[config.mk]
export PLATFORM = asap7
export DESIGN_NAME = rv_muldiv_unit_flat
export DESIGN_NICKNAME = d
export VERILOG_FILES = /design/src/rtl/rv_muldiv_pkg.sv /design/src/rtl/rv_muldiv_if.sv /design/src/rtl/muldiv_sign_fix.sv /design/src/rtl/rv_muldiv_unit.sv /design/src/flat_wrapper.sv
export SDC_FILE = /design/constraint.sdc
export NUM_CORES = 1
export LEC_CHECK = 0
export ABC_AREA = 1
export BUFFER_PORTS_ARGS = -buffer_cell BUFx2_ASAP7_75t_R
export CORE_MARGIN = 0.75
export CORE_UTILIZATION = 55
export CORNER = TC
export DETAILED_ROUTE_END_ITERATION = 8
export PLACE_DENSITY = 0.83
export REMOVE_ABC_BUFFERS = 1
export SETUP_SLACK_MARGIN = 40.0
export SYNTH_ARGS = -nofsm -noshare
export SYNTH_HDL_FRONTEND = slang
export SYNTH_HIERARCHICAL = 1
export SYNTH_MINIMUM_KEEP_SIZE = 0
export SYNTH_SLANG_ARGS = --single-unit
[constraint.sdc]
# times in ps, capacitances in fF
create_clock -name clk -period 1010 [get_ports clk]
set_clock_uncertainty 15 [all_clocks]
set_input_delay 202 -clock clk [delete_from_list [all_inputs] [get_ports clk]]
set_output_delay 202 -clock clk [all_outputs]
set_load 3 [all_outputs]
[src/rtl/rv_muldiv_pkg.sv]
// Shared types and opcode helpers for the iterative RV32M multiply/divide unit.
package rv_muldiv_pkg;

   typedef enum logic [2:0] {
      OP_MUL    = 3'b000,
      OP_MULH   = 3'b001,
      OP_MULHSU = 3'b010,
      OP_MULHU  = 3'b011,
      OP_DIV    = 3'b100,
      OP_DIVU   = 3'b101,
      OP_REM    = 3'b110,
      OP_REMU   = 3'b111
   } muldiv_op_e;

   typedef enum logic [1:0] {
      ST_IDLE  = 2'd0,
      ST_CALC  = 2'd1,
      ST_FIXUP = 2'd2,
      ST_DONE  = 2'd3
   } muldiv_state_e;

   function automatic logic is_div(input muldiv_op_e op);
      return op inside {OP_DIV, OP_DIVU, OP_REM, OP_REMU};
   endfunction

   function automatic logic is_signed_a(input muldiv_op_e op);
      return op inside {OP_MULH, OP_MULHSU, OP_DIV, OP_REM};
   endfunction

   function automatic logic is_signed_b(input muldiv_op_e op);
      return op inside {OP_MULH, OP_DIV, OP_REM};
   endfunction

endpackage

[src/rtl/rv_muldiv_if.sv]
// Request/response handshake bundle between the execute stage and the muldiv unit.
interface rv_muldiv_if #(
   parameter int unsigned XLEN = 32
);
   logic            in_valid;
   logic            in_ready;
   logic [2:0]      funct3;
   logic [XLEN-1:0] a;
   logic [XLEN-1:0] b;
   logic            out_valid;
   logic            out_ready;
   logic [XLEN-1:0] result;

   modport master (
      output in_valid, funct3, a, b, out_ready,
      input  in_ready, out_valid, result
   );

   modport slave (
      input  in_valid, funct3, a, b, out_ready,
      output in_ready, out_valid, result
   );
endinterface

[src/rtl/muldiv_sign_fix.sv]
// Combinational final stage: applies result signs and picks product half / quotient / remainder.
module muldiv_sign_fix
   import rv_muldiv_pkg::*;
#(
   parameter int unsigned XLEN = 32
) (
   input  muldiv_op_e        op_i,
   input  logic [2*XLEN-1:0] acc_i,
   input  logic              neg_i,
   input  logic              a_neg_i,
   input  logic              b_zero_i,
   output logic [XLEN-1:0]   result_c_o
);
   localparam int unsigned W2 = 2 * XLEN;

   logic [W2-1:0]   prod_fix;
   logic [XLEN-1:0] quo_fix;
   logic [XLEN-1:0] rem_fix;

   always_comb begin
      prod_fix   = neg_i ? W2'(0) - acc_i : acc_i;
      // divide-by-zero quotient must stay all ones regardless of operand signs
      quo_fix    = (neg_i && !b_zero_i) ? XLEN'(0) - acc_i[XLEN-1:0] : acc_i[XLEN-1:0];
      rem_fix    = a_neg_i ? XLEN'(0) - acc_i[W2-1:XLEN] : acc_i[W2-1:XLEN];
      result_c_o = prod_fix[XLEN-1:0];
      unique case (op_i)
         OP_MUL:                       result_c_o = prod_fix[XLEN-1:0];
         OP_MULH, OP_MULHSU, OP_MULHU: result_c_o = prod_fix[W2-1:XLEN];
         OP_DIV, OP_DIVU:              result_c_o = quo_fix;
         OP_REM, OP_REMU:              result_c_o = rem_fix;
         default:                      result_c_o = prod_fix[XLEN-1:0];
      endcase
   end
endmodule

[src/rtl/rv_muldiv_unit.sv]
// Iterative RV32M multiply/divide unit, one bit per cycle, valid/ready on both sides.
// MULDIV_EARLY_OUT_EN: trivial ops (zero operands, divide-by-zero, DIV overflow) skip the iteration.
module rv_muldiv_unit
   import rv_muldiv_pkg::*;
#(
   parameter int unsigned XLEN = 32
) (
   input logic         clk,
   input logic         reset,
   input logic         kill,
   rv_muldiv_if.slave  bus
);
   localparam int unsigned CNT_W = $clog2(XLEN + 1);
   localparam int unsigned W2    = 2 * XLEN;

   muldiv_state_e   state_q;
   muldiv_op_e      op_q;
   logic [CNT_W-1:0] cnt_q;
   logic [XLEN-1:0] opnd_q;
   logic [XLEN-1:0] result_q;
   logic [W2-1:0]   acc_q;
   logic            neg_q;
   logic            a_neg_q;
   logic            b_zero_q;
   logic            out_valid_q;
   logic            in_ready_q;

   muldiv_op_e      op_in;
   logic            a_neg_in;
   logic            b_neg_in;
   logic [XLEN-1:0] a_abs;
   logic [XLEN-1:0] b_abs;
   logic [XLEN-1:0] opnd_in;
   logic [W2-1:0]   acc_in;

   // Operand magnitudes; acc holds the multiplier (MUL*) or dividend (DIV*) in its low half
   always_comb begin
      op_in    = muldiv_op_e'(bus.funct3);
      a_neg_in = is_signed_a(op_in) & bus.a[XLEN-1];
      b_neg_in = is_signed_b(op_in) & bus.b[XLEN-1];
      a_abs    = a_neg_in ? XLEN'(0) - bus.a : bus.a;
      b_abs    = b_neg_in ? XLEN'(0) - bus.b : bus.b;
      if (is_div(op_in)) begin
         opnd_in = b_abs;
         acc_in  = {{XLEN{1'b0}}, a_abs};
      end else begin
         opnd_in = a_abs;
         acc_in  = {{XLEN{1'b0}}, b_abs};
      end
   end

   logic [XLEN:0] mul_sum;
   logic [XLEN:0] div_sh;
   logic [XLEN:0] div_diff;
   logic [W2-1:0] acc_step;

   // One iteration: shift-add for multiply, restoring subtract for divide
   always_comb begin
      mul_sum  = {1'b0, acc_q[W2-1:XLEN]} + (acc_q[0] ? {1'b0, opnd_q} : (XLEN+1)'(0));
      div_sh   = acc_q[W2-1:XLEN-1];
      div_diff = div_sh - {1'b0, opnd_q};
      if (!is_div(op_q))
         acc_step = {mul_sum, acc_q[XLEN-1:1]};
      else if (div_diff[XLEN])
         acc_step = {acc_q[W2-2:0], 1'b0};
      else
         acc_step = {div_diff[XLEN-1:0], acc_q[XLEN-2:0], 1'b1};
   end

   logic [XLEN-1:0] fix_result;

   muldiv_sign_fix #(.XLEN(XLEN)) u_sign_fix (
      .op_i       (op_q),
      .acc_i      (acc_q),
      .neg_i      (neg_q),
      .a_neg_i    (a_neg_q),
      .b_zero_i   (b_zero_q),
      .result_c_o (fix_result)
   );

`ifdef MULDIV_EARLY_OUT_EN
   logic            early_c;
   logic [XLEN-1:0] early_res;

   always_comb begin
      early_c   = 1'b0;
      early_res = '0;
      if (is_div(op_in)) begin
         if (bus.b == '0) begin
            early_c   = 1'b1;
            early_res = (op_in inside {OP_DIV, OP_DIVU}) ? '1 : bus.a;
         end else if ((op_in inside {OP_DIV, OP_REM}) &&
                      (bus.a == {1'b1, {(XLEN-1){1'b0}}}) && (&bus.b)) begin
            early_c   = 1'b1;
            early_res = (op_in == OP_DIV) ? bus.a : '0;
         end
      end else if ((bus.a == '0) || (bus.b == '0)) begin
         early_c = 1'b1;
      end
   end
`endif

   always_ff @(posedge clk) begin
      if (!reset) begin
         state_q     <= ST_IDLE;
         op_q        <= OP_MUL;
         cnt_q       <= '0;
         opnd_q      <= '0;
         acc_q       <= '0;
         neg_q       <= 1'b0;
         a_neg_q     <= 1'b0;
         b_zero_q    <= 1'b0;
         result_q    <= '0;
         out_valid_q <= 1'b0;
         in_ready_q  <= 1'b1;
      end else if (kill) begin
         state_q     <= ST_IDLE;
         cnt_q       <= '0;
         out_valid_q <= 1'b0;
         in_ready_q  <= 1'b1;
      end else begin
         unique case (state_q)
            ST_IDLE: begin
               if (bus.in_valid) begin
                  op_q       <= op_in;
                  opnd_q     <= opnd_in;
                  acc_q      <= acc_in;
                  neg_q      <= a_neg_in ^ b_neg_in;
                  a_neg_q    <= a_neg_in;
                  b_zero_q   <= (bus.b == '0);
                  cnt_q      <= '0;
                  in_ready_q <= 1'b0;
`ifdef MULDIV_EARLY_OUT_EN
                  if (early_c) begin
                     result_q <= early_res;
                     state_q  <= ST_DONE;
                  end else begin
                     state_q  <= ST_CALC;
                  end
`else
                  state_q    <= ST_CALC;
`endif
               end
            end
            ST_CALC: begin
               acc_q <= acc_step;
               cnt_q <= cnt_q + CNT_W'(1);
               if (cnt_q == CNT_W'(XLEN - 1))
                  state_q <= ST_FIXUP;
            end
            ST_FIXUP: begin
               result_q <= fix_result;
               state_q  <= ST_DONE;
            end
            ST_DONE: begin
               // result settles one edge before out_valid is raised
               if (!out_valid_q) begin
                  out_valid_q <= 1'b1;
               end else if (bus.out_ready) begin
                  out_valid_q <= 1'b0;
                  in_ready_q  <= 1'b1;
                  state_q     <= ST_IDLE;
               end
            end
            default: state_q <= ST_IDLE;
         endcase
      end
   end

   assign bus.in_ready  = in_ready_q;
   assign bus.out_valid = out_valid_q;
   assign bus.result    = result_q;

endmodule

[src/flat_wrapper.sv]
// flat-port wrapper written by rule: the top's interface ports become plain ports
module rv_muldiv_unit_flat import rv_muldiv_pkg::*;
#(
   parameter int unsigned XLEN = 32
)
  (clk, reset, kill, bus_in_valid, bus_funct3, bus_a, bus_b, bus_out_ready, bus_in_ready, bus_out_valid, bus_result);
  rv_muldiv_if #(.XLEN(XLEN)) bus_i ();
  input logic clk;
  input logic reset;
  input logic kill;
  input wire logic [$bits(bus_i.in_valid)-1:0] bus_in_valid;
  input wire logic [$bits(bus_i.funct3)-1:0] bus_funct3;
  input wire logic [$bits(bus_i.a)-1:0] bus_a;
  input wire logic [$bits(bus_i.b)-1:0] bus_b;
  input wire logic [$bits(bus_i.out_ready)-1:0] bus_out_ready;
  output wire logic [$bits(bus_i.in_ready)-1:0] bus_in_ready;
  output wire logic [$bits(bus_i.out_valid)-1:0] bus_out_valid;
  output wire logic [$bits(bus_i.result)-1:0] bus_result;
  assign bus_i.in_valid = bus_in_valid;
  assign bus_i.funct3 = bus_funct3;
  assign bus_i.a = bus_a;
  assign bus_i.b = bus_b;
  assign bus_i.out_ready = bus_out_ready;
  assign bus_in_ready = bus_i.in_ready;
  assign bus_out_valid = bus_i.out_valid;
  assign bus_result = bus_i.result;
  rv_muldiv_unit #(.XLEN(XLEN)) u_core (.clk(clk), .reset(reset), .kill(kill), .bus(bus_i));
endmodule
==> results of run 1 <==
registers in the layout (all words and copies together), names as in the netlist, 2 cells and up:
name and flops:
u_core/acc_q 64, u_core/bus.result 32, u_core/cnt_q 6, u_core/op_q 3, u_core/opnd_q 32, u_core/state_q 2
metal layers:
layer | up-vias | global-route usage (%) | wire, um
M4 | 162 | 4.74 | 1400
M6 | 2 | 0 | 0
M3 | 2327 | 30.7 | 4160
M7 | - | 0.157 | 10
M5 | 2 | 3.69 | 269
M2 | 14400 | 35.6 | 2960
M1 | 10200 | - | -
worst max-delay path: stages:
cell	delay, ps
BUFx2	96
OAI21x1	21
OA21x2	32
INVx1	12
AND2x2	22
INVx1	16
NAND2x1	14
BUFx3	43
INVx2	43
NAND2x1	33
NAND2x1	22
OR3x1	36
AOI21x1	15
OAI21x1	15
AOI21x1	16
path summary, 6_finish.rpt:
path	startpoint	to
worst max-delay path	bus_funct3[2]	u_core/acc_q[29]$_SDFFE_PN0P_
worst min register to register	u_core/bus.in_ready$_SDFFE_PP1P_	u_core/bus.in_ready$_SDFFE_PP1P_
worst min-delay path	u_core/bus.in_ready$_SDFFE_PP1P_	u_core/bus.in_ready$_SDFFE_PP1P_
worst max register to register	u_core/op_q[2]$_SDFFE_PN0P_	u_core/bus.result[7]$_SDFFE_PN0P_
report_power, final:
part / switching, uW / total, uW / leakage [uW] / internal (uW)
combinational: 211 / 339 / 0.271 / 128
clock: 94.4 / 238 / 0.0119 / 144
sequential: 11.0 / 193 / 0.0321 / 182
layout by cell type, fill, tap and decap left out, drive strengths merged:
master     n
OAI22     11
FA         2
OAI21    287
NOR3      18
NAND3     41
OR3       48
AOI21    287
NAND2    451
AND5       1
BUF      143
OR5        1
OA211     43
AO21     223
AOI211     2
AND2      80
OR4       37
AND4       3
AOI22      9
DFFHQN   144
OA22       2
CKINVDC    3
INV      457
MAJ        2
OA21     166
NOR2     432
OR2       24
XOR2     134
AOI221     7
XNOR2     32
AO32       1
AND3      52
AO22      15
logic make-up (layout without fill, tap and decap cells):
logic type | count (synthesis) | count (layout) | synth area share [%]
xor+xnor | 166 | 166 | 8.04
fa+ha+maj | 4 | 4 | 0.202
compound gates | 1053 | 1053 | 34.8
buf+inv | 612 | 603 | 10.7
flops | 144 | 144 | 12.7
simple gates | 1188 | 1188 | 33.6
synthesized netlist by cell type (all sizes together):
master	instances	area, um^2
NAND2	451	40.4
INV	448	20.3
NOR2	432	39.0
AOI21	287	33.5
OAI21	287	33.5
AO21	223	19.5
OA21	166	16.9
BUF	164	15.3
DFFHQN	144	42.0
XOR2	134	21.5
AND2	80	7.12
AND3	52	4.67
OR3	48	4.20
OA211	43	5.02
NAND3	41	6.71
OR4	37	3.78
XNOR2	32	5.16
OR2	24	2.10
NOR3	18	2.89
AO22	15	1.97
OAI22	11	1.60
AOI22	9	1.31
AOI221	7	1.43
AND4	3	0.306
AOI211	2	0.350
FA	2	0.408
MAJ	2	0.262
OA22	2	0.292
AND5	1	0.117
AO32	1	0.117
OR5	1	0.117
area by class of cell:
class	count	area (um^2)	area share [%]
sequential	144	42.0	12.4
multi-input combinational	2411	254	74.9
timing repair buffer	123	9.29	2.74
inverter	448	20.3	5.98
tap	180	5.25	1.55
clock inverter	12	1.97	0.580
clock buffer	20	6.39	1.88
stage by stage:
stage	setup slack, ps	cell area (um^2)	TNS [ps]
finish	402	339	0
global route	396	339	0
CTS	416	339	0
detailed placement	331	331	0
global placement	334	331	0
floorplan	-96.6	316	-934
==> out/metrics.cfg, run 1 <==
[clock_network]
clkTransAtPathRegs_ps = 14
clkLatencyLatePin_ps = 81
htreeDepth = 4
cts_made_buffers = 17
cts_tree = built
clockRootBuffer = BUFx8
clock_sinks = 144
ctsResizeCount = 0
cts_buffer_depth = 2
post-cts-setup-buffers = 0
cts-hold-fix-buffers = 0

[worst_setup_path]
r2r.worst_path.cells = 9
worstPathRequired_ps = 1055
rrSetupSlack_ps = 451
crit_type = in -> reg
critPathLaunchType = input pin
crit_fanout = 47
cp-end-kind = flop
arrival_ps = 652

[placed_design]
dp_hpwl_um = 6940
place_inst = 3306
portBuffers = 105
gp_congestion = 0.636

[global_routing]
grtUsageTotal_pct = 15.4
grt_overflow_total = 0
grt_max_degree = 91
grt_pass1_vias = 23700
grt_pass1_wl_um = 13000

[synthesis]
syn-cell-area_um2 = 332
ys_seq_elements = 144
yosysWarnings = 34
syn_area_per_cell_um2 = 0.105
synth_cells = 3167
ys_seq_area_share_pct = 12.7
synth.distinct_cells = 48

[timing]
post-route-period-util_pct = 60.2
fin_crit_ps = 608
whs_ps = 38.5
finalMaxSlewViolations = 0
slew_headroom_pct = 19.2
setup_violations = 0
fmax_mhz = 1650
rsz0062_at_grt = false
tightest_slew_ps = 259
timing_hold_violations_final = 0

[routing]
routedWlPerCell_um = 2.64
antenna_left = 0
vias = 27200
viasPerCell = 8.14
dr.pass1.iters = 4
totalWireLength_um = 8800
drtIter0Drc = 393
drc_errors = 0

[finish]
drive_gt1_share_pct = 22.7
syn2layout_area_growth_pct = 2.32
antenna_cells = 0
finish.utilization_pct = 57.0
nFillCells = 3157
layout.nets = 3219
final_cells = 3338

[flow_run]
cap_violations = 0

[outcome]
status = complete, no violations

[floorplan]
start_util_pct = 55.7
core-area_um2 = 596
row_count = 90
chipWidth_um = 26.1
die_h_um = 26.1
die-area_um2 = 679
ios = 106

[power]
vdd_drop_max_uv = 1680
power.density_nw_per_um2 = 2270
p_total_uw = 770
power_leakage_uw = 0.315

[hold_path]
holdPathStages = 1
hold_path.class = reg -> reg

Power figures use the tool's default switching activity.
==> run 2: changes to the inputs <==
- ABC_AREA: 1 -> 0
- PLACE_DENSITY: 0.83 -> 0.84
- clock period: 1010 -> 560 ps (I/O delays scaled with it)
==> run 2 against run 1 <==
  * Global-route usage is 0.34 points higher
  * Clock power grew 68%
  * Sequential power up 77%
  * Count of clock-buffer cells in the layout increased by 2
  * Critical endpoint is now u_core/acc_q[61]$_SDFFE_PN0P_
==> out/metrics.cfg, run 2 <==
[timing]
fmax_mhz = 1870
tightest_slew_ps = 211  ; was 259 ps
slew_headroom_pct = 34.0  ; was 19.2%
timing_hold_violations_final = 0  ; unchanged
fin_crit_ps = 533
rsz0062_at_grt = true  ; was false
setup_violations = 0  ; unchanged
finalMaxSlewViolations = 0  ; unchanged
post-route-period-util_pct = 95.3
worst_slack_ps = 26.5  ; was 402 ps

[hold_path]
holdPathStages = 1  ; unchanged
hold_end = u_core/neg_q$_SDFFE_PN0P_  ; was u_core/bus.in_ready$_SDFFE_PP1P_
hold_start = u_core/neg_q$_SDFFE_PN0P_  ; was u_core/bus.in_ready$_SDFFE_PP1P_
hold_path.class = reg -> reg  ; unchanged

[power]
power_leakage_uw = 0.304  ; was 0.315 uW
clkPwrFrac_pct = 33.2  ; was 30.9%
switchingPower_uw = 416  ; was 316 uW
power.density_nw_per_um2 = 4160  ; was 2270 nW/um^2
pwr-share-comb_pct = 38.4  ; was 44.0%
swShare_pct = 34.5  ; was 41.1%
seq_power_share_pct = 28.4  ; was 25.0%
p_int_uw = 790  ; was 454 uW
vdd_drop_max_uv = 2720  ; was 1680 uV

[worst_setup_path]
arrival_ps = 591  ; was 652 ps
crit_start = u_core/acc_q[0]$_SDFFE_PN0P_  ; was bus_funct3[2]
cp-end-kind = flop  ; unchanged
crit_fanout = 5  ; was 47
rrSetupSlack_ps = 27  ; was 451 ps
rr_startpoint = u_core/acc_q[0]$_SDFFE_PN0P_  ; was u_core/op_q[2]$_SDFFE_PN0P_
critPathLaunchType = flop  ; was input pin
crit_type = reg -> reg  ; was in -> reg
worstPathRequired_ps = 617  ; was 1055 ps
r2r-end = u_core/acc_q[61]$_SDFFE_PN0P_  ; was u_core/bus.result[7]$_SDFFE_PN0P_
r2r.worst_path.cells = 13  ; was 9

[clock_network]
cts_buffer_depth = 2  ; unchanged
clockRootBuffer = BUFx8  ; unchanged
cts_tree = built  ; unchanged
htreeDepth = 4  ; unchanged
clkTransAtPathRegs_ps = 13  ; was 14 ps
cts_made_buffers = 17  ; unchanged
clkLatencyLatePin_ps = 82  ; was 81 ps
clock_sinks = 144  ; unchanged
cts-hold-fix-buffers = 0  ; unchanged

[routing]
vias = 23900  ; was 27200
totalWireLength_um = 7600  ; was 8800 um
antenna_left = 0  ; unchanged
routedWlPerCell_um = 2.93  ; was 2.64 um
dr.pass1.iters = 5  ; was 4
drc_errors = 0  ; unchanged
viasPerCell = 9.24  ; was 8.14
drtIter0Drc = 765  ; was 393

[floorplan]
row_count = 82  ; was 90
die-area_um2 = 564  ; was 679 um^2
ios = 106  ; unchanged
chipWidth_um = 23.8  ; was 26.1 um
die_h_um = 23.8  ; was 26.1 um
start_util_pct = 55.4  ; was 55.7%
core-area_um2 = 491  ; was 596 um^2

[global_routing]
grt_max_degree = 96  ; was 91
grtUsageTotal_pct = 15.8  ; was 15.4%
grt_pass1_wl_um = 11200  ; was 13000 um
grt_pass1_vias = 20800  ; was 23700
grt_overflow_total = 0  ; unchanged

[placed_design]
place_inst = 2546  ; was 3306
dp_slack_ps = -39.6  ; was 331 ps
dp_hpwl_um = 5720  ; was 6940 um
portBuffers = 105  ; unchanged
gp_congestion = 0.638  ; was 0.636

[finish]
largest_register = u_core/acc_q  ; unchanged
layout.nets = 2488  ; was 3219
nFillCells = 2321  ; was 3157
final_cells = 2591  ; was 3338
layout_commonest_cell = XNOR2x2  ; was NAND2x1
largest_reg_flops = 64  ; unchanged
finish.utilization_pct = 59.0  ; was 57.0%
final_cell_mix = XNOR2x2 (194), NAND2x1 (186), INVx1 (180)  ; was NAND2x1 (435), NOR2x1 (412), INVx1 (404)
syn2layout_area_growth_pct = 6.41  ; was 2.32%
drive_gt1_share_pct = 48.9  ; was 22.7%
antenna_cells = 0  ; unchanged

[synthesis]
syn-cell-area_um2 = 272  ; was 332 um^2
yosys.cell_count.top_type = XNOR2x2  ; was NAND2x1
yosysWarnings = 34  ; unchanged
synth_cells = 2360  ; was 3167
synth.distinct_cells = 43  ; was 48
synth_area_leaders = DFFHQNx1 (15%), XNOR2x2 (11%), OA211x2 (7.5%), OA21x2 (6.0%), NAND2x1 (6.0%)  ; was DFFHQNx1 (13%), NAND2x1 (11%), NOR2x1 (11%), AOI21x1 (10%), OAI21x1 (10%)
yosysTopAreaCell = DFFHQNx1  ; unchanged
ys_seq_area_share_pct = 15.4  ; was 12.7%
ys_seq_elements = 144  ; unchanged
synthFlopType = DFFHQNx1  ; unchanged
synth_async_sr_flop_share_pct = 0  ; unchanged
yosysTopAreaCellShare_pct = 15.4  ; was 12.7%
syn_area_per_cell_um2 = 0.115  ; was 0.105 um^2
ys_top_cells_by_count = XNOR2x2 (194), NAND2x1 (186), INVx1 (184)  ; was NAND2x1 (435), NOR2x1 (412), INVx1 (406)

[outcome]
status = complete, no violations  ; unchanged

[flow_run]
cap_violations = 0  ; unchanged

[run 2: power groups by stage]
stage | sequential (uW) | combinational (uW) | clock, uW
floorplan | 360 | 348 | 0
global placement | 350 | 443 | 0
detailed placement | 350 | 448 | 0
CTS | 342 | 451 | 400
global route | 342 | 474 | 411
finish | 342 | 464 | 401
[run 2: final cells by class]
type                            instances  area, um^2  area share (%)
Timing Repair Buffer                  224        18.7            6.47
Sequential cell                       144        42.0            14.5
Tap cell                              164        4.78            1.65
Inverter                              185        8.16            2.82
Clock inverter                         10        1.74           0.599
Clock buffer                           22        6.11            2.11
Multi-Input combinational cell       1842         208            71.9
[run 2: timing repair]
action | CTS | global route
pin swaps | 3 | 16
setup buffers | 2 | 10
gates resized for setup | 5 | 8
cloned | 0 | 1
endpoints found under the setup margin | 23 | 23
[run 2: cells by family (layout without fill, tap and decap cells)]
group | after synthesis | count (layout) | synth area share (%)
buf+inv | 374 | 441 | 8.19
fa+ha+maj | 48 | 48 | 2.37
simple gates | 810 | 810 | 27.1
compound gates | 713 | 713 | 31.0
xor+xnor | 271 | 271 | 16.0
flops | 144 | 144 | 15.4
[run 2: how the worst max path moves through the flow]
stage	to	slack, ps	cells after the start
detailed placement	u_core/acc_q[30]$_SDFFE_PN0P_	-40	12
finish	u_core/acc_q[61]$_SDFFE_PN0P_	27	13
global route	u_core/acc_q[61]$_SDFFE_PN0P_	19	13
CTS	u_core/acc_q[60]$_SDFFE_PN0P_	29	11
global placement	u_core/acc_q[30]$_SDFFE_PN0P_	-36	12
floorplan	u_core/bus.result[12]$_SDFFE_PN0P_	-449	8
[run 2: metal layers]
metal | wire (um) | track usage (%) | part of all wire, %
M2 | 2430 | 35.5 | 32
M3 | 3700 | 32.4 | 49
M4 | 1250 | 5.18 | 16
M5 | 208 | 3.39 | 2.7
M6 | 7 | 0 | 0.092
M7 | 0 | 0 | 0
[run 2: per-stage QoR]
stage                     setup TNS [ps]  area [um^2]  total power, uW  hold slack [ps]
final                                  0          290             1210             47.8
after global routing                   0          290             1230             50.8
after CTS                              0          288             1190             47.9
after detailed placement            -302          280              799             47.1
after global placement              -259          280              793             47.0
after floorplan                   -22378          258              709             41.4
[run 2: worst max-delay path, cell delays in order (launching register included)]
cell and delay [ps]:
DFFHQNx3 83, OR3x1 46, FAx1 35, INVx1 22, OA21x2 28, OA21x2 27
OA211x2 36, OA211x2 41, OR4x1 36, OA211x2 44, OA21x2 29, XNOR2x2 26
AO32x1 31, AO21x1 23
